$ cat src/rtl/pad_count_core.sv
// ============================================================================
//  Module      : pad_count_core
//  Description : Free-running counter behind a bidirectional pad bus. The host
//                loads the counter through the pads while web is low and reads
//                back a frozen snapshot of it while oeb is low.
//  Revision    : 1.0 - initial release
// ============================================================================
`default_nettype none

module pad_count_core #(
  parameter int WIDTH       = 41,
  parameter int SYNC_STAGES = 2
) (
  input  logic             clk,
  input  logic             rst_n,
  input  logic             oeb,
  input  logic             web,
  input  logic [WIDTH-1:0] pad_in,
  output logic [WIDTH-1:0] pad_out,
  output logic [WIDTH-1:0] pad_oe,
  output logic [WIDTH-1:0] count,
  output logic             wrapped
);

  typedef enum logic [1:0] {
    ST_IDLE = 2'd0,
    ST_LOAD = 2'd1,
    ST_READ = 2'd2
  } state_t;

  // Synchronizer chains; element [SYNC_STAGES-1] is the settled value.
  logic [SYNC_STAGES-1:0] oeb_sync_q, oeb_sync_d;
  logic [SYNC_STAGES-1:0] web_sync_q, web_sync_d;
  logic [WIDTH-1:0]       pad_sync_q [SYNC_STAGES];
  logic [WIDTH-1:0]       pad_sync_d [SYNC_STAGES];

  logic             oeb_s;
  logic             web_s;
  logic [WIDTH-1:0] pad_in_s;

  state_t           state_q, state_d;
  logic [WIDTH-1:0] count_q, count_d;
  logic             wrapped_q, wrapped_d;
  logic [WIDTH-1:0] snap_q, snap_d;
  logic             pad_oe_q, pad_oe_d;
  logic [WIDTH-1:0] pad_out_q, pad_out_d;

  assign oeb_s    = oeb_sync_q[SYNC_STAGES-1];
  assign web_s    = web_sync_q[SYNC_STAGES-1];
  assign pad_in_s = pad_sync_q[SYNC_STAGES-1];

  // Shift each asynchronous input one stage further down its chain.
  always_comb begin
    oeb_sync_d    = oeb_sync_q;
    web_sync_d    = web_sync_q;
    pad_sync_d    = pad_sync_q;
    oeb_sync_d[0] = oeb;
    web_sync_d[0] = web;
    pad_sync_d[0] = pad_in;
    for (int i = 1; i < SYNC_STAGES; i++) begin
      oeb_sync_d[i] = oeb_sync_q[i-1];
      web_sync_d[i] = web_sync_q[i-1];
      pad_sync_d[i] = pad_sync_q[i-1];
    end
  end

  // Next-state logic: a low web forces LOAD from any state, ahead of oeb.
  always_comb begin
    state_d = ST_IDLE;
    if (!web_s) begin
      state_d = ST_LOAD;
    end else begin
      case (state_q)
        ST_IDLE: state_d = oeb_s ? ST_IDLE : ST_READ;
        ST_LOAD: state_d = ST_IDLE;
        ST_READ: state_d = oeb_s ? ST_IDLE : ST_READ;
        default: state_d = ST_IDLE;
      endcase
    end
  end

  // Counter, wrap flag, snapshot and registered pad drive.
  always_comb begin
    count_d   = count_q;
    wrapped_d = wrapped_q;
    snap_d    = snap_q;
    pad_oe_d  = 1'b0;
    pad_out_d = '0;

    // LOAD follows the pads; every other state counts.
    if (state_q == ST_LOAD) begin
      count_d = pad_in_s;
    end else begin
      count_d = count_q + WIDTH'(1);
      if (count_q == '1) begin
        wrapped_d = 1'b1;
      end
    end

    // Any edge that lands in LOAD starts a fresh wrap history.
    if (state_d == ST_LOAD) begin
      wrapped_d = 1'b0;
    end

    // Snapshot the pre-increment count on each READ entry.
    if ((state_q != ST_READ) && (state_d == ST_READ)) begin
      snap_d = count_q;
    end

    // Drive the pads only once READ has been held for a full cycle, and
    // release them on the very edge that leaves READ.
    if ((state_q == ST_READ) && (state_d == ST_READ)) begin
      pad_oe_d  = 1'b1;
      pad_out_d = snap_d;
    end
  end

  // State register with synchronous active-low reset overriding everything.
  always_ff @(posedge clk) begin
    if (!rst_n) begin
      oeb_sync_q <= '1;
      web_sync_q <= '1;
      for (int i = 0; i < SYNC_STAGES; i++) begin
        pad_sync_q[i] <= '0;
      end
      state_q   <= ST_IDLE;
      count_q   <= '0;
      wrapped_q <= 1'b0;
      snap_q    <= '0;
      pad_oe_q  <= 1'b0;
      pad_out_q <= '0;
    end else begin
      oeb_sync_q <= oeb_sync_d;
      web_sync_q <= web_sync_d;
      pad_sync_q <= pad_sync_d;
      state_q    <= state_d;
      count_q    <= count_d;
      wrapped_q  <= wrapped_d;
      snap_q     <= snap_d;
      pad_oe_q   <= pad_oe_d;
      pad_out_q  <= pad_out_d;
    end
  end

  assign count   = count_q;
  assign wrapped = wrapped_q;
  assign pad_oe  = {WIDTH{pad_oe_q}};
  assign pad_out = pad_out_q;

endmodule

`default_nettype wire
$ cat config.mk
export PLATFORM = asap7
export DESIGN_NAME = pad_count_core
export DESIGN_NICKNAME = d
export VERILOG_FILES = /design/src/rtl/pad_count_core.sv
export SDC_FILE = /design/constraint.sdc
export NUM_CORES = 1
export LEC_CHECK = 0
export BUFFER_PORTS_ARGS = -buffer_cell BUFx2_ASAP7_75t_R
export CAP_MARGIN = 20
export CORE_ASPECT_RATIO = 0.8
export CORE_MARGIN = 1
export CORE_UTILIZATION = 35
export CORNER = WC
export DETAILED_ROUTE_END_ITERATION = 10
export HOLD_SLACK_MARGIN = 2.0
export MAX_ROUTING_LAYER = M5
export PLACE_DENSITY_LB_ADDON = 0.1
export SETUP_SLACK_MARGIN = 2.0
export SYNTH_ARGS = -nofsm -noshare
export SYNTH_HDL_FRONTEND = slang
export SYNTH_SLANG_ARGS = --single-unit
$ cat constraint.sdc
# times in ps, capacitances in fF
create_clock -name clk -period 490 [get_ports clk]
set_input_delay 49 -clock clk [delete_from_list [all_inputs] [get_ports clk]]
set_output_delay 49 -clock clk [all_outputs]
set_load 5 [all_outputs]
Word level (Yosys, flattened, before mapping). Cells that the tools add are included.

Add/sub/neg operators: 1. Equality and inequality tests: 6. Mux-type cells: 6. Bitwise logic cells: 2. Reduce and logical (&&, ||, !) cells: 7.

Operators by type and width (count): $mux W41 (2); $add A41 B1 Y41 const B (1); $eq A41 B41 Y1 const B (1); $mux W2 (3); $eq A2 B1 Y1 const B (2); $eq A2 B2 Y1 const B (2); $reduce_and A2 Y1 (2); $reduce_or A2 Y1 (2); $logic_and A1 B1 Y1 (2); $logic_not A2 Y1 (1); $ne A2 B2 Y1 const B (1); $not A1 Y1 (2); $mux W1 (1).

Bits in registers: 213. Output and inout port bits: 124.

Depth between registers and ports, before layout. Gate-level depths: netlist (run 1).

Depth after elaboration: 7. Gate-level depth with buffers: 7.

Least setup slack after synthesis (run 1). OpenSTA, ideal clock, no wires.

Path type: register to register. Start point: reg count_q[3] (netlist: count[3]). End point: reg wrapped_q (netlist: wrapped). Setup time: 27.3 ps. Arrival: 439.1 ps. Path slack: 23.6 ps. Cell stages (with the launch flop): 7. Buffers on the path: 1. Period minus slack after synthesis: 466.4 ps. Cell sequence: DFFHQNx1 -> OR5x1 -> OR4x1 -> NOR3x2 -> AND4x1 -> OA211x2 -> BUFx3.

Cells in the longest elaborated chain, start to end: 2.

RTL lines: start, declared (line 42) `logic [WIDTH-1:0] count_q, count_d;`; start signal, assigned (line 137) `count_q <= count_d;`; $eq A41 B41 Y1 (line 95) `if (count_q == '1) begin`; $reduce_and A2 Y1 (no line); end signal, assigned (line 138) `wrapped_q <= wrapped_d;`; end, declared (line 43) `logic wrapped_q, wrapped_d;`.

Every way passes these cells. A chain may end at the register's enable or synchronous reset.

Final worst setup path (run 1).
Start point: reg pad_oe_q. End point: out pad_oe[13].

RTL lines: start, declared (line 45) `logic pad_oe_q, pad_oe_d;`; start signal, assigned (line 140) `pad_oe_q <= pad_oe_d;`; end, declared (line 20) `output logic [WIDTH-1:0] pad_oe,`.

No word-level cell between the ends.

==> impl_results.md, run 1 <==
* Syn Inst Count at 939
* Clk pin slew, worst setup/hold paths at between 20 and 25 ps
* Worst hold stages at 5
* TritonCTS Sinks at 213
* Ant diodes at 0
* Area growth syn-to-layout at 20.18%
* Largest net degree at the start of global routing at 47
* Post-synthesis compound-gate area fraction at 9.472%
* Max IR drop VDD at between 0.0015 and 0.002 V
* Total stage count of the critical path at 3
* Post-synth ARST share at 0%
* Status: finished clean
* Mapped cell area at between 100 and 150 um2
* Drt drc at 0
* Design area at 146.9 um2
* Via count at 7882
* Pleak at approximately 2 uW
* Fraction of layout cells with a size suffix above 1 at 44.63%
* Row cnt at 61
* Worst skew pair latency at 140 ps
* Io pins at 169
* Slew headroom at 36.52%
* Final setup vio count at 0
* Tcrit/Tclk final at 91.00%
* DP HPWL at 1.765 mm
* Final setup TNS at 0 ps
* Number of global-route vias before repair at 7151
* Distinct cell type count after synthesis at 30
* WL/cell at 1.857 um
* Total global routing overflow at 0
* DIE AREA at 428.4 um2
* Count of buffers from port buffering at between 150 and 200
* DRT antenna net count at 0
* RePlAce Congestion at 0.6426
* H-tree levels at 1
* Min Tclk post-route at 445.9 ps
* Initial DRC count at approximately 180
* WP buf/inv at 3
* Final Hold Vio Count at 0
* Largest family of logic cells by synthesized area: simple AND/OR/NAND/NOR gates
* Syn_area_per_cell at 0.1302 um2
* Final count of pins violating max slew at 0
* Delay of the slowest critical-path stage at a little under 80 ps
* Dominant synthesized flop cell: DFFHQNx1
* Synth warn at 1
* Cell chain of the critical path: INVx1 > BUFx3 > BUFx2
* Clk buf depth at 3
* Core Box Area at 343.3 um2
* First-pass GRT wire length at 3.728 mm
* Post-synthesis simple-gate area fraction at 24.14%
* CTS tree: done
* Drt pass-1 iters at 4
* Max Clock Freq at 2.243 GHz
* # Max-Cap Violations at 0
* GRT Total Usage at 8.747%
* Startpoint Class: register
* Worst EP required at 441 ps
* Adder-cell share of the synthesized area at 0%
* Hold Path Class: in -> reg
* PwrDens at 5478 nW/um2
* Register-to-Register Path Depth at 6
* Yosys reg bits at 213
* Crit-path leading delay family: buffers and inverters
* Post-Syn Nets at between 900 and 1000
* Routed wire length at 2.424 mm
* CP Class: reg -> out
* Fin nets at roughly 1200
* Register area share after synthesis at 50.82%
* CP endpoint kind: output port
* Worst Skew at approximately 11 ps
* Worst Path Max Fanout at 35
* Inserted Clock Buffers at 26
* Die Ht at approximately 19 um
* Crit path DAT at 397 ps
* Slew @ Worst Pin at 203.1 ps
* RSZ-0062 raised after global routing: no
* Slowest CP cell: BUFx3
* Placed Area at 131.2 um2
* Root buffer cell: BUFx4
* Initial core utilization at 35.60%
* XOR/XNOR share of the synthesized area at 1.575%
* Die W at 22.89 um
* Routed vias/inst at about 6.0
[state kept, by name, indices dropped and copies added, names as in the netlist]
signal	cells
wrapped	1
pad_in_s	41
snap_q	41
oeb_sync_q	2
web_sync_q	2
pad_out	41
pad_sync_d	41
count	41
pad_oe_q	1
state_q	2
[kinds of logic after synthesis]
| kind of cell | after synthesis |
|---|---|
| buffers and inverters | 291 |
| DFF | 213 |
| xor gates and xnor gates | 12 |
| AOI/OAI and AO/OA | 100 |
| and+or+nand+nor | 323 |
[timing repair]
| action | in CTS | in global routing |
|---|---|---|
| endpoints found under the setup margin | 0 | 35 |
| resized for setup | 0 | 1 |
| hold buffers | 129 | 0 |
| setup buffers | 0 | 0 |
| hold endpoints to repair | 43 | 0 |
[area by class of cell]
| type | instances | area (um2) |
|---|---|---|
| well taps | 122 | 3.558 |
| multi-input cells | 435 | 43.01 |
| repair buffers | 344 | 25.41 |
| fillers | 1773 | 196.4 |
| inverters | 147 | 6.488 |
| flip-flops and latches | 213 | 62.11 |
| clock buffers | 44 | 6.313 |
[layer usage]
layer  vias to the layer above  global-route usage, %  wire, um
M2                        3988                  17.93      1175
M7                           -                      -         0
M3                         417                  11.31       949
M4                         109                  1.964       187
M6                           0                      -         0
M1                        3368                      -         -
M5                           0                  1.896       111
[worst min-delay path, cell delays in order]
cell and delay (ps):
BUFx2 23, BUFx2 26, BUFx2 26, AND2x2 27, BUFx2 26
[cell usage after synthesis, types with 2 or more instances]
master	count	area share [%]
OA211x2	48	4.6
AOI21x1	2	0.19
NOR2x1	65	4.7
OA31x2	2	0.36
NOR3x1	3	0.39
AND2x2	49	3.5
OA21x2	18	1.5
OR5x1	7	0.67
AND5x1	10	0.95
OAI21x1	8	0.76
OR4x1	16	1.3
XNOR2x2	11	1.4
AO221x1	4	0.48
DFFHQNx1	213	51
AO21x1	11	0.79
AND4x1	7	0.58
AO32x1	5	0.48
NAND2x1	56	4.0
BUFx3	4	0.29
OR2x2	7	0.50
INVx1	147	5.3
BUFx2	138	8.2
OR3x1	29	2.1
AND3x1	73	5.2
[metrics by stage]
stage / hold slack (ps) / setup slack, ps / instances / util [%] / power [uW]
after floorplan: 58.63 / 23.57 / 939 / - / 479.4
after global placement: 68.20 / 51.12 / 1132 / 38.21 / 486.3
after detailed placement: 67.80 / 45.01 / 1132 / 38.21 / 486.5
after CTS: 9.501 / 3.198 / 1305 / 42.78 / 811.7
after global routing: 3.891 / 15.03 / 1305 / 42.79 / 830.3
final: 15.74 / 44.09 / 1305 / 42.79 / 804.7
[report_power, final]
| part | internal (uW) | switching, uW | total (uW) | leakage [uW] |
|---|---|---|---|---|
| registers | 419 | 5.09 | 425 | 0.567 |
| clock network | 183 | 135 | 319 | 0.113 |
| logic | 31.2 | 28.6 | 61.1 | 1.27 |
| total | 634 | 169 | 805 | 1.95 |
[worst paths after layout]
path                   from             end  slack, ps
max                pad_oe_q      pad_oe[13]         44
min              pad_in[35]  pad_sync_d[35]         16
max reg2reg        count[4]       count[19]         46
min reg2reg  pad_sync_d[35]    pad_in_s[35]         64
[cell usage in the layout (no fill, tap or decap), drive strengths merged, types with 10 or more instances in the layout]
master	n
INV	147
AND3	73
AND5	10
BUF	388
NOR2	65
OR3	29
AO21	11
AND2	49
OA211	48
DFFHQN	213
OA21	18
NAND2	56
XNOR2	11
OR4	16
No activity file was read; power rests on OpenSTA's default activity.
==> run 2, diff against run 1 <==
==> constraint.sdc (replaced) <==
# times in ps, capacitances in fF
create_clock -name clk -period 417 [get_ports clk]
set_input_delay 41.7 -clock clk [delete_from_list [all_inputs] [get_ports clk]]
set_output_delay 41.7 -clock clk [all_outputs]
set_load 5 [all_outputs]
==> impl_results.md, run 2 (synthesis gave the netlist of run 1 again) <==
* Clk pin slew, worst setup/hold paths at 23 ps
* Io pins at 169
* # Max-Cap Violations at 0
* Largest net degree at the start of global routing at 51
* Failing checks: setup timing
* Routed vias/inst at approximately 5.9
* Most frequent cells in the layout: 397 x BUFx2, 213 x DFFHQNx1, 143 x INVx1
* Final setup vio count at 21
* Slew headroom at 48.64%
* Final Hold Vio Count at 0
* Max Clock Freq at 2.283 GHz
* Min Tclk post-route at 437.9 ps
* TritonCTS Sinks at 213
* Slew @ Worst Pin at about 160 ps
* Final core utilization at 45.07%
* Die Ht at 18.71 um
* WL/cell at 1.808 um
* Placed cells at 1154
* Worst EP required at 546 ps
* Pleak at 2.106 uW
* Max IR drop VDD at 0.002336 V
* DIE AREA at approximately 430 um2
* Switching share of power at approximately a fifth
* FF-to-FF Start: count[0]
* H-tree levels at 1
* Worst hold start: web
* Core Box Area at ~340 um2
* Initial DRC count at 212
* Worst Setup SP: count[0]
* Final count of pins violating max slew at 0
* Inserted Clock Buffers at 27
* PwrDens at 6350 nW/um2
* Non-filler instance count after layout at 1388
* Routed wire length at between 2 and 3 mm
* Worst Path Max Fanout at 5
* Post-route worst setup slack at -20.95 ps
* DP HPWL at around 1.8 mm
* Initial core utilization at 35.60%
* DRT antenna net count at 0
* Ant diodes at 0
* Fraction of layout cells with a size suffix above 1 at 48.89%
* Row cnt at 61
* GRT Total Usage at 9.064%
* Crit path DAT at 567 ps
* CP endpoint kind: register
* CTS tree: done
* Drt drc at 0
* P_int at 773.8 uW
* Hold slack at 16.09 ps
* Fin nets at 1291
* Tcrit/Tclk final at 105.0%
* Hold Path Class: in -> reg
* First-pass GRT wire length at 3.902 mm
* Placed Area at between 100 and 150 um2
* Worst skew pair latency at 140 ps
* Clk pwr share at between 40% and 50%
* Logic pwr share at 8.0%
* Drt pass-1 iters at 4
* Most common cell after layout, fill and taps aside: BUFx2
* Die W at approximately 23 um
* Psw at about 210 uW
* Status: finished, violations left
* Via count at 8208
* Design area at 154.7 um2
* Clk buf depth at 3
* Root buffer cell: BUFx4
* Count of buffers from port buffering at 168
* Worst Skew at 10.89 ps
* Total power at 982.5 uW
* RSZ-0062 raised after global routing: yes
* Area growth syn-to-layout at 26.59%
* Startpoint Class: register
* Total global routing overflow at 0
* R2r setup slk at -21 ps
* RePlAce Congestion at 0.6540
* CP Class: reg -> reg
* Number of global-route vias before repair at 7637
* Sequential cell fraction of total power at 50.8%
==> run 2: per-layer routing <==
| layer | wire [um] | vias to the layer above | track usage, % |
|---|---|---|---|
| M1 | - | 3529 | - |
| M7 | 0 | - | - |
| M5 | 124 | 0 | 2.106 |
| M2 | 1217 | 4165 | 18.50 |
| M6 | 0 | 0 | - |
| M4 | 153 | 119 | 1.596 |
| M3 | 1014 | 395 | 12.03 |
==> run 2: area by class of cell <==
type / count / area, um2
clock buffers: 49 / 7.028
multi-input cells: 436 / 43.77
flip-flops and latches: 213 / 62.11
well taps: 122 / 3.558
inverters: 147 / 6.517
repair buffers: 421 / 31.74
fillers: 1800 / 188.6
==> run 2: power groups by stage <==
stage	Clock [uW]	Combinational, uW	Sequential (uW)
2_1_floorplan	0	48.2	515
3_3_place_gp	0	57.9	514
3_5_place_dp	0	57.8	514
4_1_cts	413	76.7	499
5_1_grt	431	83.1	499
6_report	406	78.2	499
==> run 2: worst max-delay path, cell delays in order, from the launching register on <==
cell and delay, ps:
DFFHQNx1 80, OR5x1 100, OR4x2 98, BUFx3 43, NOR2x2 16, XNOR2x2 56, AO21x1 32
==> run 2: through the flow <==
stage | TNS [ps] | setup WS, ps
after floorplan | -384.6 | -43.96
after global placement | -88.36 | -15.42
final | -165.8 | -20.95
after detailed placement | -172.8 | -22.78
after global routing | -423.6 | -29.48
after CTS | -162.4 | -19.60
==> run 2: worst paths after layout <==
path	to	depth (start not counted)
worst min register to register	web_sync_q[1]	1
worst max register to register	count[21]	6
worst min-delay path	web_sync_q[0]	5
worst max-delay path	count[21]	6
==> run 2: timing repair <==
item	in CTS	in global routing
setup buffers	8	3
hold endpoints to repair	50	15
hold buffers	157	15
setup endpoints to repair	56	50
gates cloned	2	0
pin swaps	27	16
resized for setup	16	15
==> run 3, diff against run 2 <==
--- a/config.mk
+++ b/config.mk
@@ -7,6 +7,8 @@
 export LEC_CHECK = 0
 export BUFFER_PORTS_ARGS = -buffer_cell BUFx2_ASAP7_75t_R
 export CAP_MARGIN = 20
+export CELL_PAD_IN_SITES_DETAIL_PLACEMENT = 0
+export CELL_PAD_IN_SITES_GLOBAL_PLACEMENT = 1
 export CORE_ASPECT_RATIO = 0.8
 export CORE_MARGIN = 1
 export CORE_UTILIZATION = 35
==> impl_results.md, run 3 (synthesis gave the netlist of run 1 again) <==
* Status: finished, violations left
* Failing checks: setup timing
* Min Tclk post-route at 443.4 ps
* Worst skew pair latency at 144 ps
* Multi-input gate area at 43.65 um2
* Slew headroom at 42.14%
* Clk buf depth at 3
* Fraction of layout cells with a size suffix above 1 at 48.65%
* Core Box Area at 343.3 um2
* Pleak at 2.116 uW
* Fin nets at 1287
* Psw at 207.2 uW
* Die W at 22.89 um
* Count of buffers from port buffering at 168
* Worst hold start: oeb
* H-tree levels at 1
* RePlAce Congestion at 0.6043
* Area growth syn-to-layout at 26.28%
* Worst Skew at 11.04 ps
* Logic pwr share at 8.2%
* Routed vias/inst at 5.819
* Most common cell after layout, fill and taps aside: BUFx2
* Row cnt at between 60 and 70
* Post-route worst setup slack at -26.37 ps
* Final Hold Vio Count at 0
* Max IR drop VDD at 0.002206 V
* DP HPWL at 1.809 mm
* # Max-Cap Violations at 0
* Initial core utilization at 35.60%
* Die Ht at around 19 um
* PwrDens at 6256 nW/um2
* CTS tree: done
* Worst Path Max Fanout at 5
* WL/cell at 1.821 um
* Ant diodes at 0
* Switching share of power at 21.46%
* Worst Setup SP: count[4]
* Tcrit/Tclk final at 106.3%
* Root buffer cell: BUFx4
* Slew @ Worst Pin at approximately 190 ps
* Clk pwr share at about two fifths
* Via count at just over 8000
* Total global routing overflow at 0
* DIE AREA at roughly 430 um2
* Number of global-route vias before repair at approximately 7700
* Routed wire length at around 2.5 mm
* CP endpoint kind: register
* Max Clock Freq at 2.255 GHz
* Hold Path Class: in -> reg
* Drt drc at 0
* Fillcell total at between 1500 and 2000
* Inserted Clock Buffers at 27
* Most frequent cells in the layout: 357 x BUFx2, 213 x DFFHQNx1, 142 x INVx1
* TritonCTS Sinks at 213
* Placed cells at 1152
* RSZ-0062 raised after global routing: yes
* Non-filler instance count after layout at around 1400
* Seq. cell area at 62.11 um2
* Final setup vio count at 24
* Io pins at 169
* Drt pass-1 iters at 4
* Final setup TNS at -329.3 ps
* First-pass GRT wire length at 3.930 mm
* Crit path DAT at 574 ps
* Sequential cell fraction of total power at 51.6%
* CP Class: reg -> reg
* Final core utilization at about 45%
* Initial DRC count at 248
* Clk pin slew, worst setup/hold paths at between 20 and 25 ps
* Startpoint Class: register
* Worst EP required at 548 ps
* GRT Total Usage at under 10%
* P_int at 756.2 uW
* Largest net degree at the start of global routing at 43
* FF-to-FF Start: count[4]
* DRT antenna net count at 0
* Final count of pins violating max slew at 0
==> run 3: cell count changes in the layout (fill, tap and decap cells not counted), moves of 2 or more <==
cell	before	now
BUFx5	2	4
BUFx2	397	357
BUFx10	4	2
BUFx6f	8	6
BUFx3	21	55
INVx3	0	2
==> run 3: power groups by stage <==
stage / Sequential (uW) / Clock (uW) / Combinational (uW)
detailed placement: 514 / 0 / 57.7
global route: 499 / 415 / 83.5
CTS: 499 / 397 / 78.7
global placement: 514 / 0 / 57.7
floorplan: 515 / 0 / 48.2
finish: 499 / 388 / 78.8
==> run 3: critical path: stages, from the launching register on <==
cell	delay, ps
DFFHQNx1	81
OR5x1	105
OR4x2	99
BUFx3	43
NOR2x2	16
XNOR2x2	55
AO21x1	30
==> run 3: worst paths after layout <==
path                   endpoint  slack, ps  cells past startpoint
hold / removal    oeb_sync_q[0]         15                      5
hold reg to reg   web_sync_q[1]         59                      1
setup reg to reg      count[21]        -26                      6
setup / recovery      count[21]        -26                      6
==> run 3: per-layer routing <==
layer  up-vias  wire length [um]  share of wire [%]  GRT usage, %
M3         337              1003                 40         12.09
M4         109               162                6.4         2.062
M5           0               115                4.6         2.030
M6           0                 0                  0             -
M1        3519                 -                  -             -
M2        4077              1234                 49         18.53
M7           -                 0                  0             -
==> run 3: final cells by class <==
cell class              count  share of cell area (%)
clock inverters             3                  0.1606
multi-input cells         436                   28.28
clock buffers              44                   4.147
inverters                 147                   4.232
repair buffers            417                   20.63
flip-flops and latches    213                   40.24
well taps                 122                   2.305
==> run 3: through the flow <==
step | setup slack (ps) | power (uW) | hold WS, ps | cell area [um2]
floorplan | -43.96 | 563.1 | 51.33 | 122.4
global placement | -35.67 | 571.8 | 68.02 | 132.8
detailed placement | -36.78 | 572.0 | 68.55 | 132.8
CTS | -30.01 | 974.7 | 8.593 | 153.2
global route | -34.12 | 997.2 | 4.389 | 154.3
finish | -26.37 | 965.6 | 14.64 | 154.3
==> run 3: repair_timing <==
item,4_1_cts,5_1_grt
resized for setup,16,49
setup endpoints to repair,68,85
pin swaps,33,12
cloned,1,0
endpoints found under the hold margin,48,0
hold buffers,172,0
setup buffers,6,5
